`config.mk`:
```
export PLATFORM = ihp-sg13g2
export DESIGN_NAME = rx_buffer_flat
export DESIGN_NICKNAME = d
export VERILOG_FILES = /design/src/rtl/rx_buffer_if.sv /design/src/rtl/rx_buffer.sv /design/src/flat_wrapper.sv
export SDC_FILE = /design/constraint.sdc
export NUM_CORES = 1
export LEC_CHECK = 0
export BUFFER_PORTS_ARGS = -buffer_cell sg13g2_buf_2
export CAP_MARGIN = 10
export CORE_MARGIN = 24
export CORE_UTILIZATION = 60
export CTS_CLUSTER_DIAMETER = 150
export CTS_CLUSTER_SIZE = 4
export DETAILED_ROUTE_END_ITERATION = 12
export PLACE_DENSITY_LB_ADDON = 0.1
export SYNTH_ARGS = -nofsm -noshare
export SYNTH_HDL_FRONTEND = slang
export SYNTH_SLANG_ARGS = --single-unit
```
`constraint.sdc`:
```
create_clock -name i_clk -period 5.7 [get_ports i_clk]
set_input_delay 0.57 -clock i_clk [delete_from_list [all_inputs] [get_ports i_clk]]
set_output_delay 0.57 -clock i_clk [all_outputs]
set_load 0.03 [all_outputs]
```
`src/rtl/rx_buffer_if.sv`:
```
// rtl/rx_buffer_if.sv - byte-in / matrix-out bundle between the UART receiver, rx_buffer and the compute core
//
// Purpose: groups the receive strobe, the consumer acknowledge and the assembled
// matrix with its status flags so they travel as one port.
// Signals:
//   i_valid   one-cycle strobe, i_data holds a received byte
//   i_data    received byte
//   i_ack     consumer has taken the matrix
//   o_mat     assembled matrix, o_mat[k] = k-th byte of the frame
//   o_done    high while a complete frame is held
//   o_count   number of bytes stored in the current frame
//   o_overrun sticky, a byte was dropped while a frame was pending
//   o_timeout one-cycle pulse when a partial frame is discarded
// Modports: master drives the inputs (receiver/core side), slave is rx_buffer.
interface rx_buffer_if #(
    parameter int N_BYTES = 9
);
    logic       i_valid;
    logic [7:0] i_data;
    logic       i_ack;
    logic [7:0] o_mat [N_BYTES];
    logic       o_done;
    logic [3:0] o_count;
    logic       o_overrun;
    logic       o_timeout;

    modport master (
        output i_valid, i_data, i_ack,
        input  o_mat, o_done, o_count, o_overrun, o_timeout
    );

    modport slave (
        input  i_valid, i_data, i_ack,
        output o_mat, o_done, o_count, o_overrun, o_timeout
    );
endinterface

```
`src/rtl/rx_buffer.sv`:
```
// rtl/rx_buffer.sv - collects received bytes into an N_BYTES matrix and holds it until acknowledged
//
// Purpose: assembles a frame of N_BYTES bytes, presents it with o_done until the
// consumer acks, abandons a partial frame after TIMEOUT_CYCLES idle clocks and
// flags bytes dropped while a finished frame is pending.
// Ports:
//   i_clk  system clock
//   i_rst  asynchronous active-high reset
//   bus    rx_buffer_if slave: i_valid/i_data/i_ack in, o_mat/o_done/o_count/o_overrun/o_timeout out
module rx_buffer #(
    parameter int N_BYTES        = 9,
    parameter int TIMEOUT_CYCLES = 12000000,
    parameter int CNT_W          = 24
) (
    input  logic        i_clk,
    input  logic        i_rst,
    rx_buffer_if.slave  bus
);
    typedef enum logic [1:0] {IDLE, FILL, DONE} state_t;

    localparam logic [3:0]       LAST_IDX = 4'(N_BYTES - 1);
    localparam logic [CNT_W-1:0] TO_LAST  = CNT_W'(TIMEOUT_CYCLES - 1);
    localparam bit               TO_EN    = (TIMEOUT_CYCLES != 0);

    state_t           state, state_nxt;
    logic [CNT_W-1:0] tcnt, tcnt_nxt;
    logic             expired;
    logic             wr_en;
    logic [3:0]       wr_idx;
    logic [3:0]       count_nxt;
    logic             done_nxt, overrun_nxt, timeout_nxt;

    // An arriving byte always beats the timeout in the same cycle.
    assign expired = TO_EN && !bus.i_valid && (tcnt == TO_LAST);

    always_ff @(posedge i_clk or posedge i_rst) begin
        if (i_rst) begin
            state <= IDLE;
        end else begin
            state <= state_nxt;
        end
    end

    always_comb begin
        state_nxt = state;
        case (state)
            IDLE: if (bus.i_valid) state_nxt = FILL;
            FILL: begin
                if (bus.i_valid && bus.o_count == LAST_IDX) state_nxt = DONE;
                else if (expired)                           state_nxt = IDLE;
            end
            DONE: if (bus.i_ack) state_nxt = bus.i_valid ? FILL : IDLE;
            default: state_nxt = IDLE;
        endcase
    end

    always_comb begin
        wr_en       = 1'b0;
        wr_idx      = bus.o_count;
        count_nxt   = bus.o_count;
        tcnt_nxt    = tcnt;
        overrun_nxt = bus.o_overrun;
        timeout_nxt = 1'b0;
        done_nxt    = (state_nxt == DONE);
        case (state)
            IDLE: begin
                if (bus.i_valid) begin
                    wr_en     = 1'b1;
                    wr_idx    = 4'd0;
                    count_nxt = 4'd1;
                    tcnt_nxt  = '0;
                end
            end
            FILL: begin
                if (bus.i_valid) begin
                    wr_en     = 1'b1;
                    count_nxt = bus.o_count + 4'd1;
                    tcnt_nxt  = '0;
                end else if (TO_EN) begin
                    if (expired) begin
                        tcnt_nxt    = '0;
                        count_nxt   = 4'd0;
                        timeout_nxt = 1'b1;
                    end else begin
                        tcnt_nxt = tcnt + 1'b1;
                    end
                end
            end
            DONE: begin
                tcnt_nxt = '0;
                if (bus.i_ack) begin
                    overrun_nxt = 1'b0;
                    count_nxt   = 4'd0;
                    // Ack and byte together: the byte opens the next frame.
                    if (bus.i_valid) begin
                        wr_en     = 1'b1;
                        wr_idx    = 4'd0;
                        count_nxt = 4'd1;
                    end
                end else if (bus.i_valid) begin
                    overrun_nxt = 1'b1;
                end
            end
            default: ;
        endcase
    end

    always_ff @(posedge i_clk or posedge i_rst) begin
        if (i_rst) begin
            tcnt          <= '0;
            bus.o_count   <= 4'd0;
            bus.o_done    <= 1'b0;
            bus.o_overrun <= 1'b0;
            bus.o_timeout <= 1'b0;
            for (int k = 0; k < N_BYTES; k++) begin
                bus.o_mat[k] <= 8'd0;
            end
        end else begin
            tcnt          <= tcnt_nxt;
            bus.o_count   <= count_nxt;
            bus.o_done    <= done_nxt;
            bus.o_overrun <= overrun_nxt;
            bus.o_timeout <= timeout_nxt;
            if (wr_en) begin
                bus.o_mat[wr_idx] <= bus.i_data;
            end
        end
    end
endmodule

```
`src/flat_wrapper.sv`:
```
// flat-port wrapper written by rule: the top's interface ports become plain ports
module rx_buffer_flat 
#(
    parameter int N_BYTES        = 9,
    parameter int TIMEOUT_CYCLES = 12000000,
    parameter int CNT_W          = 24
)
  (i_clk, i_rst, bus_i_valid, bus_i_data, bus_i_ack, bus_o_mat, bus_o_done, bus_o_count, bus_o_overrun, bus_o_timeout);
  rx_buffer_if #(.N_BYTES(N_BYTES)) bus_i ();
  input  logic i_clk;
  input  logic i_rst;
  input wire logic [$bits(bus_i.i_valid)-1:0] bus_i_valid;
  input wire logic [$bits(bus_i.i_data)-1:0] bus_i_data;
  input wire logic [$bits(bus_i.i_ack)-1:0] bus_i_ack;
  output wire logic [$bits(bus_i.o_mat)-1:0] bus_o_mat;
  output wire logic [$bits(bus_i.o_done)-1:0] bus_o_done;
  output wire logic [$bits(bus_i.o_count)-1:0] bus_o_count;
  output wire logic [$bits(bus_i.o_overrun)-1:0] bus_o_overrun;
  output wire logic [$bits(bus_i.o_timeout)-1:0] bus_o_timeout;
  assign bus_i.i_valid = bus_i_valid;
  assign bus_i.i_data = bus_i_data;
  assign bus_i.i_ack = bus_i_ack;
  assign bus_o_mat = {>>{bus_i.o_mat}};
  assign bus_o_done = bus_i.o_done;
  assign bus_o_count = bus_i.o_count;
  assign bus_o_overrun = bus_i.o_overrun;
  assign bus_o_timeout = bus_i.o_timeout;
  rx_buffer #(.N_BYTES(N_BYTES), .TIMEOUT_CYCLES(TIMEOUT_CYCLES), .CNT_W(CNT_W)) u_core (.i_clk(i_clk), .i_rst(i_rst), .bus(bus_i));
endmodule
```
==> impl_results.md, run 1 <==
- Overflow after GRT: 0
- Worst slew margin: 76.4%
- Post-CTS Setup Inserts: 0
- Most common cell after layout, fill and taps aside: dfrbpq_1
- CTS resizes: 0
- Final ANT Viol Nets: 0
- # DRC: 0
- Yosys warning total: 1
- Layout Nets: 563
- WL/cell: approximately 31 µm
- Outcome: complete, but fails checks
- Main synth FF type: dfrbpq_1
- Pins over their slew limit: 0
- Required time of the critical path: 5.92 ns
- CP Capture Type: flop
- Worst slew pin tran: just under 0.6 ns
- Die area: 0.0291 mm²
- PortBufs: 90
- Netlist Area Pre-Place: around 0.009 mm²
- PD cells: 260 mW/mm²
- # Taps: 0
- Clock sinks: 104
- Vias in the first global route: 3647
- Post-Syn Nets: 454
- Setup-failing EPs final: 0
- Reg2Reg Setup Slack: 4.16 ns
- Synth cell types: 31
- Commonest non-fill, non-tap cells in the layout: dfrbpq_1 (104), buf_2 (90), mux2_1 (74), buf_1 (40), o21ai_1 (29)
- CP delay by family, top: simple AND/OR/NAND/NOR gates
- CTS Buf Count: 17
- Final RePlAce weighted congestion: 0.572
- Number of max-fanout violations in the final report: 1
- FMAX: 0.644 GHz
- Max-cap viol count: 0
- Final hold viol count: 0
- Worst-path fanout max: 8
- Hold buffer count at cts: 0
- LEAKAGE: 329 nW
- Crit path launch: bus_i_valid
- Initial DRT Pass Iterations: 4
- Chip width: roughly 170 µm
- RSZ-0062 raised after global routing: no
- Worst min path class: flop to flop
- Initial Util: 62.7%
- Routed WL: 17.2 mm
- DR iter-0 viols: 226
- Hold Startpoint: u_core.bus.o_overrun
- VDD IR max: 4190 µV
- Clock slew at reported path FFs: 0.04 ns
- Crit path cell chain: buf_2, buf_1, inv_1, nor3_1, and2_1, nand2_1, mux2_1
- Worst r2r src: u_core.state[0]
- Setup CP Type: input port to flop
- Vias: around 3600
- Crit start category: input port
- Diodes inserted: 0
- I/O Pins: 91
- CTS H-tree lvls: 4
- Global-route wire length before repair: between 20 and 30 mm
- Total GRT Usage: between 8 and 9%
- Chip height: roughly 170 µm
- Critical Path AT: approximately 1.8 ns
- Min Tclk post-route: 1.55 ns
- Bufs and invs on worst path: 3
- #FFs+latches synth: approximately 100
- Area Growth Syn to Fin: 12.0%
- Mapped Cells: 442
- Initial antenna violation count: 0
- Slowest stage cell, crit path: nand2_1
- CTS tree: built
- Syn Area/Cell: about 20 µm²
- Layout Skew: 0.00749 ns
- Violated checks: fanout limit
- CP peak stage delay: about 0.29 ns
- Core ar.: 0.0143 mm²
- Sequential share of the synthesized area: 56.6%
- Detailed Place HPWL: about 13 mm
- Largest net degree at the start of global routing: 17
- Clock root buffer master: buf_4
- Via/cell ratio: approximately 6.4
- Setup TNS Final: 0 ns
- Layout cell share with drive strength beyond 1: 21.2%
- Clk Latency, worst-skew pair: 0.34 ns
- Fin crit share: 27.2%
- Row cnt: 31
- Clock buffer depth: 2
- Finished Core Util: 70.2%
==> Yosys cell counts (12+ instances only) <==
cell / number / area share [%]
inv_1: 15 / 0.91
mux2_1: 74 / 15
dfrbpq_1: 104 / 57
o21ai_1: 29 / 2.9
buf_1: 18 / 1.5
nand2b_1: 12 / 1.2
nand2_1: 28 / 2.3
a21oi_1: 21 / 2.1
nor2_1: 14 / 1.1
nand3_1: 19 / 1.9
and2_1: 17 / 1.7
nand4_1: 15 / 1.8
==> path summary, 6_finish.rpt <==
| kind | to | cells after the start |
|---|---|---|
| setup / recovery | u_core.bus.o_mat[31] | 7 |
| hold / removal | u_core.bus.o_overrun | 2 |
| setup reg to reg | u_core.bus.o_mat[31] | 7 |
| hold reg to reg | u_core.bus.o_overrun | 2 |
| max in group asynchronous | u_core.bus.o_mat[69] | 6 |
| min in group asynchronous | u_core.tcnt[8] | 2 |
==> per-layer routing <==
metal	routed length, µm	global-route usage, %	vias to the layer above
Metal1	-	-	1848
Metal2	9400	20.9	1666
Metal3	7450	12.2	74
Metal4	334	0	3
Metal5	18	0	-
==> through the flow <==
step / hold WS, ns / area (µm²) / power [mW] / instances / setup WS, ns
2_1_floorplan: 0.294 / 9000 / 1.98 / 442 / 3.13
5_1_grt: 0.319 / 10100 / 2.74 / 557 / 4.02
6_report: 0.297 / 10100 / 2.62 / 557 / 4.15
4_1_cts: 0.295 / 10100 / 2.65 / 557 / 4.16
3_5_place_dp: 0.283 / 9640 / 2.25 / 532 / 3.82
3_3_place_gp: 0.273 / 9640 / 2.23 / 532 / 3.87
==> layout make-up <==
| cell class | count | area, µm² |
|---|---|---|
| sequential | 104 | 5090 |
| inverter | 15 | 81.6 |
| multi-input combinational | 283 | 3360 |
| clock inverter | 8 | 43.5 |
| clock buffer | 17 | 392 |
| fill | 660 | 4270 |
| timing repair buffer | 130 | 1110 |
==> report_power, final <==
group          total [mW]  internal (mW)  switching, mW
clock               0.393          0.216          0.177
sequential           1.45           1.35          0.101
combinational       0.782          0.323          0.460
==> worst register-to-register path, stage delays in order (launching register included) <==
cell and delay (ns):
dfrbpq_1 0.21, buf_1 0.16, buf_1 0.15, nand2b_1 0.10
nor3_1 0.13, and2_1 0.16, nand2_1 0.29, mux2_1 0.21
==> flip-flops by register name (all words and copies together) (netlist names) <==
signal / count
u_core.bus.o_done: 1
u_core.bus.o_overrun: 1
u_core.bus.o_count: 4
u_core.state: 1
u_core.bus.o_mat: 72
u_core.bus.o_timeout: 1
u_core.tcnt: 24
==> kinds of logic after synthesis <==
kind of cell    share of synthesized area, %
simple gates                            15.0
buf+inv                                 6.05
flops                                   56.6
compound gates                          7.38
mux                                     14.9
No activity file was read; power rests on OpenSTA's default activity.
==> run 2, diff against run 1 <==
- CORE_UTILIZATION: 60 -> 51
- clock period: 5.7 -> 1.3 ns (I/O delays scaled with it)
==> run 2 against run 1 <==
Effect of this change:
- the flow still finishes with violations (fanout limit)
- final cell count increased by 9.7%
- worst hold slack got worse by 0.28 ns
- worst setup slack got worse by 4.1 ns
- critical path depth decreased by 2
- combinational power increased to 4.5 times the previous value
- via count increased by 4.1%
- first-iteration DRC count decreased by 10%
- largest cell class unchanged
==> impl_results.md, run 2 (synthesis gave the netlist of run 1 again) <==
- Outcome: complete, but fails checks (unchanged)
- Violated checks: fanout limit (unchanged)
- Layout cell share with drive strength beyond 1: 24.2% (was 21.2%)
- Largest net degree at the start of global routing: 17 (unchanged)
- CP delay by family, top: simple AND/OR/NAND/NOR gates (unchanged)
- # DRC: 0 (unchanged)
- Diodes inserted: 0 (unchanged)
- Bufs and invs on worst path: 0 (was 3)
- Setup-failing EPs final: 0 (unchanged)
- Initial antenna violation count: 0 (unchanged)
- Row cnt: 34 (was 31)
- VDD IR max: 12800 µV (was 4190 µV)
- Worst slew margin: 85.8% (was 76.4%)
- Placed insts: 571 (was 532)
- Pins over their slew limit: 0 (unchanged)
- I/O Pins: 91 (unchanged)
- DR iter-0 viols: 203 (was 226)
- Hold WS: 0.0159 ns (was 0.297 ns)
- Crit path cell chain: or4_2, nor4_2, a21o_1, o21ai_1, mux2_1 (was buf_2, buf_1, inv_1, nor3_1, and2_1, nand2_1, mux2_1)
- Clock slew at reported path FFs: 0.04 ns (about the same)
- Setup CP Type: flop to flop (was input port to flop)
- CTS tree: built (unchanged)
- Initial Util: 52.8% (was 62.7%)
- CP Capture Type: flop (unchanged)
- Clock buffer depth: 2 (unchanged)
- Overflow after GRT: 0 (unchanged)
- Global-route wire length before repair: 27.9 mm (was 26.4 mm)
- Min Tclk post-route: 1.24 ns
- Filler cell count: 857 (was 660)
- Layout Nets: 617 (was 563)
- Number of max-fanout violations in the final report: 1 (unchanged)
- Vias: 3737 (was 3591)
- Chip height: 181 µm (was 170 µm)
- Setup TNS Final: 0 ns (unchanged)
- Most common cell after layout, fill and taps aside: buf_2 (was dfrbpq_1)
- CTS H-tree lvls: 4 (unchanged)
- Final WS setup: 0.0554 ns (was 4.15 ns)
- Cell Area, Placed: 0.0100 mm² (was 0.00964 mm²)
- LEAKAGE: 465 nW (was 329 nW)
- Area Growth Syn to Fin: 18.5% (was 12.0%)
- Worst min path class: input port to flop (was flop to flop)
- Required time of the critical path: 1.52 ns (was 5.92 ns)
- WL/cell: 29.4 µm (was 30.9 µm)
- Max-cap viol count: 0 (unchanged)
- Worst slew pin tran: 0.355 ns (was 0.592 ns)
- Final RePlAce weighted congestion: 0.547 (was 0.572)
- CTS Buf Count: 17 (unchanged)
- Final hold viol count: 0 (unchanged)
- Chip width: 181 µm (was 170 µm)
- Initial DRT Pass Iterations: 4 (unchanged)
- Vias in the first global route: 3923 (was 3647)
- Fin crit share: 95.7%
- Crit start category: flop (was input port)
- Pre-CTS setup slack: 0.00745 ns (was 3.82 ns)
- Worst-path fanout max: 6 (was 8)
- Max FFs per register: 72 (unchanged)
- Core ar.: 0.0170 mm² (was 0.0143 mm²)
- Die area: 0.0327 mm² (was 0.0291 mm²)
- Final ANT Viol Nets: 0 (unchanged)
- Via/cell ratio: 6.12 (was 6.45)
- Layout Skew: 0.00572 ns (was 0.00749 ns)
- Clk Latency, worst-skew pair: 0.34 ns (about the same)
- CP peak stage delay: 0.27 ns (was 0.29 ns)
- PD cells: 1090 mW/mm² (was 260 mW/mm²)
- Critical Path AT: 1.46 ns (was 1.77 ns)
- Most flop-heavy register: u_core.bus.o_mat (unchanged)
- Final non-filler cell total: 611 (was 557)
- Detailed Place HPWL: 13.9 mm (was 13.2 mm)
- Clock sinks: 104 (unchanged)
- PortBufs: 90 (unchanged)
- FMAX: 0.804 GHz
- Routed WL: 17.9 mm (was 17.2 mm)
- # Taps: 0 (unchanged)
- Commonest non-fill, non-tap cells in the layout: buf_2 (103), dfrbpq_1 (97), mux2_1 (74), buf_1 (66), o21ai_1 (29) (was dfrbpq_1 (104), buf_2 (90), mux2_1 (74), buf_1 (40), o21ai_1 (29))
- RSZ-0062 raised after global routing: yes (was no)
- Final instance area: 0.0107 mm² (was 0.0101 mm²)
- Slowest stage cell, crit path: or4_2 (was nand2_1)
- Total GRT Usage: 7.46% (was 8.03%)
- Clock root buffer master: buf_4 (unchanged)
- Largest registers: u_core.bus.o_mat (72), u_core.tcnt (24), u_core.bus.o_count (4) (unchanged)
## run 2: cell count changes in the layout (fill, tap and decap cells not counted), sizes merged
cell	before	now
buf	147	193
dlygate4sd3	0	8
## run 2: worst reg2reg max path, delay by kind of cell (launching register included)
kind | cells | stage delay [ns]
muxes | 1 | 0.14
and+or+nand+nor | 2 | 0.50
DFF | 1 | 0.20
AOI/OAI and AO/OA | 2 | 0.29
## run 2: worst paths after layout
kind / from / end / slack, ns / cells after the start
worst min register to register: u_core.bus.o_overrun / u_core.bus.o_overrun / 0.29 / 2
max in group asynchronous: i_rst / u_core.bus.o_mat[64] / 0.81 / 4
min in group asynchronous: i_rst / u_core.bus.o_mat[57] / 0.06 / 2
worst min-delay path: bus_i_data[4] / u_core.bus.o_mat[68] / 0.02 / 2
worst max-delay path: u_core.tcnt[10] / u_core.tcnt[11] / 0.06 / 5
worst max register to register: u_core.tcnt[10] / u_core.tcnt[11] / 0.06 / 5
## run 2: metrics by stage
step	utilization (%)	power [mW]
floorplan	-	8.67
global placement	58.8	9.88
detailed placement	58.8	9.94
CTS	61.9	11.7
global route	62.6	12.1
finish	62.6	11.6
## run 2: layer usage
| layer | GRT usage, % | routed length (µm) | up-vias |
|---|---|---|---|
| Metal1 | - | - | 1961 |
| Metal2 | 18.8 | 9690 | 1694 |
| Metal3 | 11.7 | 7850 | 80 |
| Metal4 | 0.0812 | 368 | 2 |
| Metal5 | 0 | 28 | - |
## run 2: timing repair
item	4_1_cts	5_1_grt
endpoints found under the setup margin	0	16
gates resized for setup	0	12
hold buffers	6	2
setup buffers	0	7
hold endpoints to repair	9	3
## run 2: area by class of cell
| cell class | count | area [µm²] | share of cell area, % |
|---|---|---|---|
| Clock inverter | 8 | 43.5 | 0.409 |
| Timing Repair Buffer | 184 | 1660 | 15.6 |
| Sequential cell | 104 | 5110 | 47.9 |
| Multi-Input combinational cell | 283 | 3370 | 31.6 |
| Inverter | 15 | 83.5 | 0.783 |
| Clock buffer | 17 | 392 | 3.68 |
## run 2: report_power, final
part           switching (mW)  total (mW)  internal (mW)
combinational            2.06        3.55           1.49
sequential              0.410        6.31           5.90
clock                   0.794        1.74          0.948
==> run 3, diff against run 2 <==
- PLACE_DENSITY: default -> 0.78
- PLACE_DENSITY_LB_ADDON: 0.1 -> default
==> run 3 against run 2 <==
Effect of this change:
- the run still ends with fanout limit unresolved
- utilization down 0.33 points
- final cell count down 0.65%
- combinational power is 1% higher
- worst hold slack improved by 0.065 ns
- sequential share of layout area rose by 0.19 points
- highest routed layer is now Metal4
==> impl_results.md, run 3 (synthesis gave the netlist of run 1 again) <==
- Layout cell share with drive strength beyond 1: 24.4% (was 24.2%)
- Largest net degree at the start of global routing: 17 (unchanged)
- Clock sinks: 104 (unchanged)
- Initial DRT Pass Iterations: 4 (unchanged)
- Critical Path AT: 1.47 ns (was 1.46 ns)
- Worst slew margin: 89.1% (was 85.8%)
- Most common cell after layout, fill and taps aside: buf_2 (unchanged)
- Crit start category: flop (unchanged)
- Pre-CTS setup slack: -0.00194 ns (was 0.00745 ns)
- Max-cap viol count: 0 (unchanged)
- Max FFs per register: 72 (unchanged)
- Fin crit share: 96.3% (was 95.7%)
- Setup CP Type: flop to flop (unchanged)
- Final hold viol count: 0 (unchanged)
- Clock buffer depth: 2 (unchanged)
- PD cells: 1100 mW/mm² (was 1090 mW/mm²)
- Layout Nets: 613 (was 617)
- Initial antenna violation count: 0 (unchanged)
- CP delay by family, top: simple AND/OR/NAND/NOR gates (unchanged)
- Routed WL: 19.0 mm (was 17.9 mm)
- Global-route wire length before repair: 28.9 mm (was 27.9 mm)
- # Taps: 0 (unchanged)
- CTS Buf Count: 17 (unchanged)
- Final WS setup: 0.0477 ns (was 0.0554 ns)
- Violated checks: fanout limit (unchanged)
- I/O Pins: 91 (unchanged)
- Metal3 Use GR: 12.0% (was 11.7%)
- CP Capture Type: flop (unchanged)
- Bufs and invs on worst path: 1 (was 0)
- Metal2 WL: 10.2 mm (was 9.69 mm)
- FMAX: 0.799 GHz (was 0.804 GHz)
- Setup-failing EPs final: 0 (unchanged)
- Largest registers: u_core.bus.o_mat (72), u_core.tcnt (24), u_core.bus.o_count (4) (unchanged)
- Wire length on Metal3: 8.27 mm (was 7.85 mm)
- Filler cell count: 824 (was 857)
- LEAKAGE: 475 nW (was 465 nW)
- Vias in the first global route: 3959 (was 3923)
- Detailed Place HPWL: 14.2 mm (was 13.9 mm)
- Row cnt: 34 (unchanged)
- VDD IR max: 16900 µV (was 12800 µV)
- Most flop-heavy register: u_core.bus.o_mat (unchanged)
- CP dominant cell by count: nand4_1
- Pins over their slew limit: 0 (unchanged)
- Min Tclk post-route: 1.25 ns (was 1.24 ns)
- DR iter-0 viols: 248 (was 203)
- Final RePlAce weighted congestion: 0.579 (was 0.547)
- Grt Metal2 use: 19.6% (was 18.8%)
- Overflow after GRT: 0 (unchanged)
- CTS H-tree lvls: 4 (unchanged)
- Worst slew pin tran: 0.274 ns (was 0.355 ns)
- Area Growth Syn to Fin: 17.8% (was 18.5%)
- Required time of the critical path: 1.51 ns (was 1.52 ns)
- PortBufs: 90 (unchanged)
- Worst min path class: input port to asynchronous set/reset pin (was input port to flop)
- WL/cell: 31.4 µm (was 29.4 µm)
- Vias: 3864 (was 3737)
- Chip width: 181 µm (unchanged)
- Initial Util: 52.8% (unchanged)
- Core ar.: 0.0170 mm² (unchanged)
- Finished Core Util: 62.3% (was 62.6%)
- Clock slew at reported path FFs: 0.04 ns (about the same)
- CP peak stage delay: 0.21 ns (was 0.27 ns)
- Top Usage Layer GRT: Metal2 (unchanged)
- Chip height: 181 µm (unchanged)
- Diodes inserted: 0 (unchanged)
- Clock root buffer master: buf_4 (unchanged)
- CTS tree: built (unchanged)
- Number of max-fanout violations in the final report: 1 (unchanged)
- Metal4 global-route usage: 0.0541% (was 0.0812%)
- Clk Latency, worst-skew pair: 0.34 ns (about the same)
- Final ANT Viol Nets: 0 (unchanged)
- Length of routed Metal4 wiring: 532 µm (was 368 µm)
- Outcome: complete, but fails checks (unchanged)
- Post-layout power: 11.7 mW (was 11.6 mW)
- Layout Skew: 0.00476 ns (was 0.00572 ns)
- Total GRT Usage: 7.69% (was 7.46%)
- Worst-path fanout max: 5 (was 6)
- Crit path cell chain: nand4_1, nor2_2, buf_2, nand4_1, or3_1, nand3_1 (was or4_2, nor4_2, a21o_1, o21ai_1, mux2_1)
- # DRC: 0 (unchanged)
- Via/cell ratio: 6.37 (was 6.12)
- Commonest non-fill, non-tap cells in the layout: buf_2 (109), dfrbpq_1 (101), mux2_1 (74), buf_1 (60), o21ai_1 (29) (was buf_2 (103), dfrbpq_1 (97), mux2_1 (74), buf_1 (66), o21ai_1 (29))
- Die area: 0.0327 mm² (unchanged)
- Slowest stage cell, crit path: dfrbpq_1 (was or4_2)
## run 3: cell types whose count changed in the layout (fill, tap and decap cells not counted)
cell / delta
dfrbpq_2: -4
dlygate4sd3_1: +1
buf_8: -1
a21o_2: +1
buf_1: -6
buf_2: +6
and2_2: +2
a21o_1: -1
dfrbpq_1: +4
and2_1: -2
buf_4: -4
## run 3: layout make-up
class / instances / area (µm²) / area share (%)
flip-flops and latches: 104 / 5100 / 48.1
inverters: 15 / 83.5 / 0.787
multi-input cells: 283 / 3370 / 31.8
repair buffers: 180 / 1610 / 15.2
clock buffers: 17 / 392 / 3.70
clock inverters: 8 / 43.5 / 0.411
## run 3: per-layer routing
metal | vias up | part of all wire (%)
Metal1 | 1957 | -
Metal2 | 1813 | 54
Metal3 | 94 | 43
Metal4 | 0 | 2.8
Metal5 | - | 0
## run 3: worst paths after layout
| path | startpoint | end | slack [ns] | cells after the start |
|---|---|---|---|---|
| worst max-delay path | u_core.tcnt[7] | u_core.tcnt[23] | 0.05 | 6 |
| worst min-delay path | i_rst | u_core.tcnt[17] | 0.08 | 2 |
| worst max register to register | u_core.tcnt[7] | u_core.tcnt[23] | 0.05 | 6 |
| worst min register to register | u_core.bus.o_overrun | u_core.bus.o_overrun | 0.29 | 2 |
| max in group asynchronous | i_rst | u_core.bus.o_mat[56] | 0.76 | 4 |
| min in group i_clk | bus_i_valid | u_core.bus.o_count[0] | 0.15 | 4 |
## run 3: timing repair
| item | in CTS | in global routing |
|---|---|---|
| pin swaps | 1 | 6 |
| endpoints found under the setup margin | 3 | 49 |
| setup buffers | 2 | 7 |
| hold buffers | 8 | 1 |
| resized for setup | 0 | 10 |
| cloned | 0 | 0 |
| hold endpoints to repair | 10 | 2 |
## run 3: power breakdown
group          internal, mW  switching, mW
clock                 0.948          0.788
sequential             5.90          0.450
combinational          1.49           2.11
## run 3: per-stage QoR
step,instances,TNS (ns),cell area [µm²],hold slack (ns)
after detailed placement,564,-0.00194,9920,0.281
after floorplan,442,0,9000,0.202
after global placement,564,0,9920,0.272
after global routing,607,-0.0470,10600,0.0665
final,607,0,10600,0.0806
after CTS,599,0,10500,0.00169
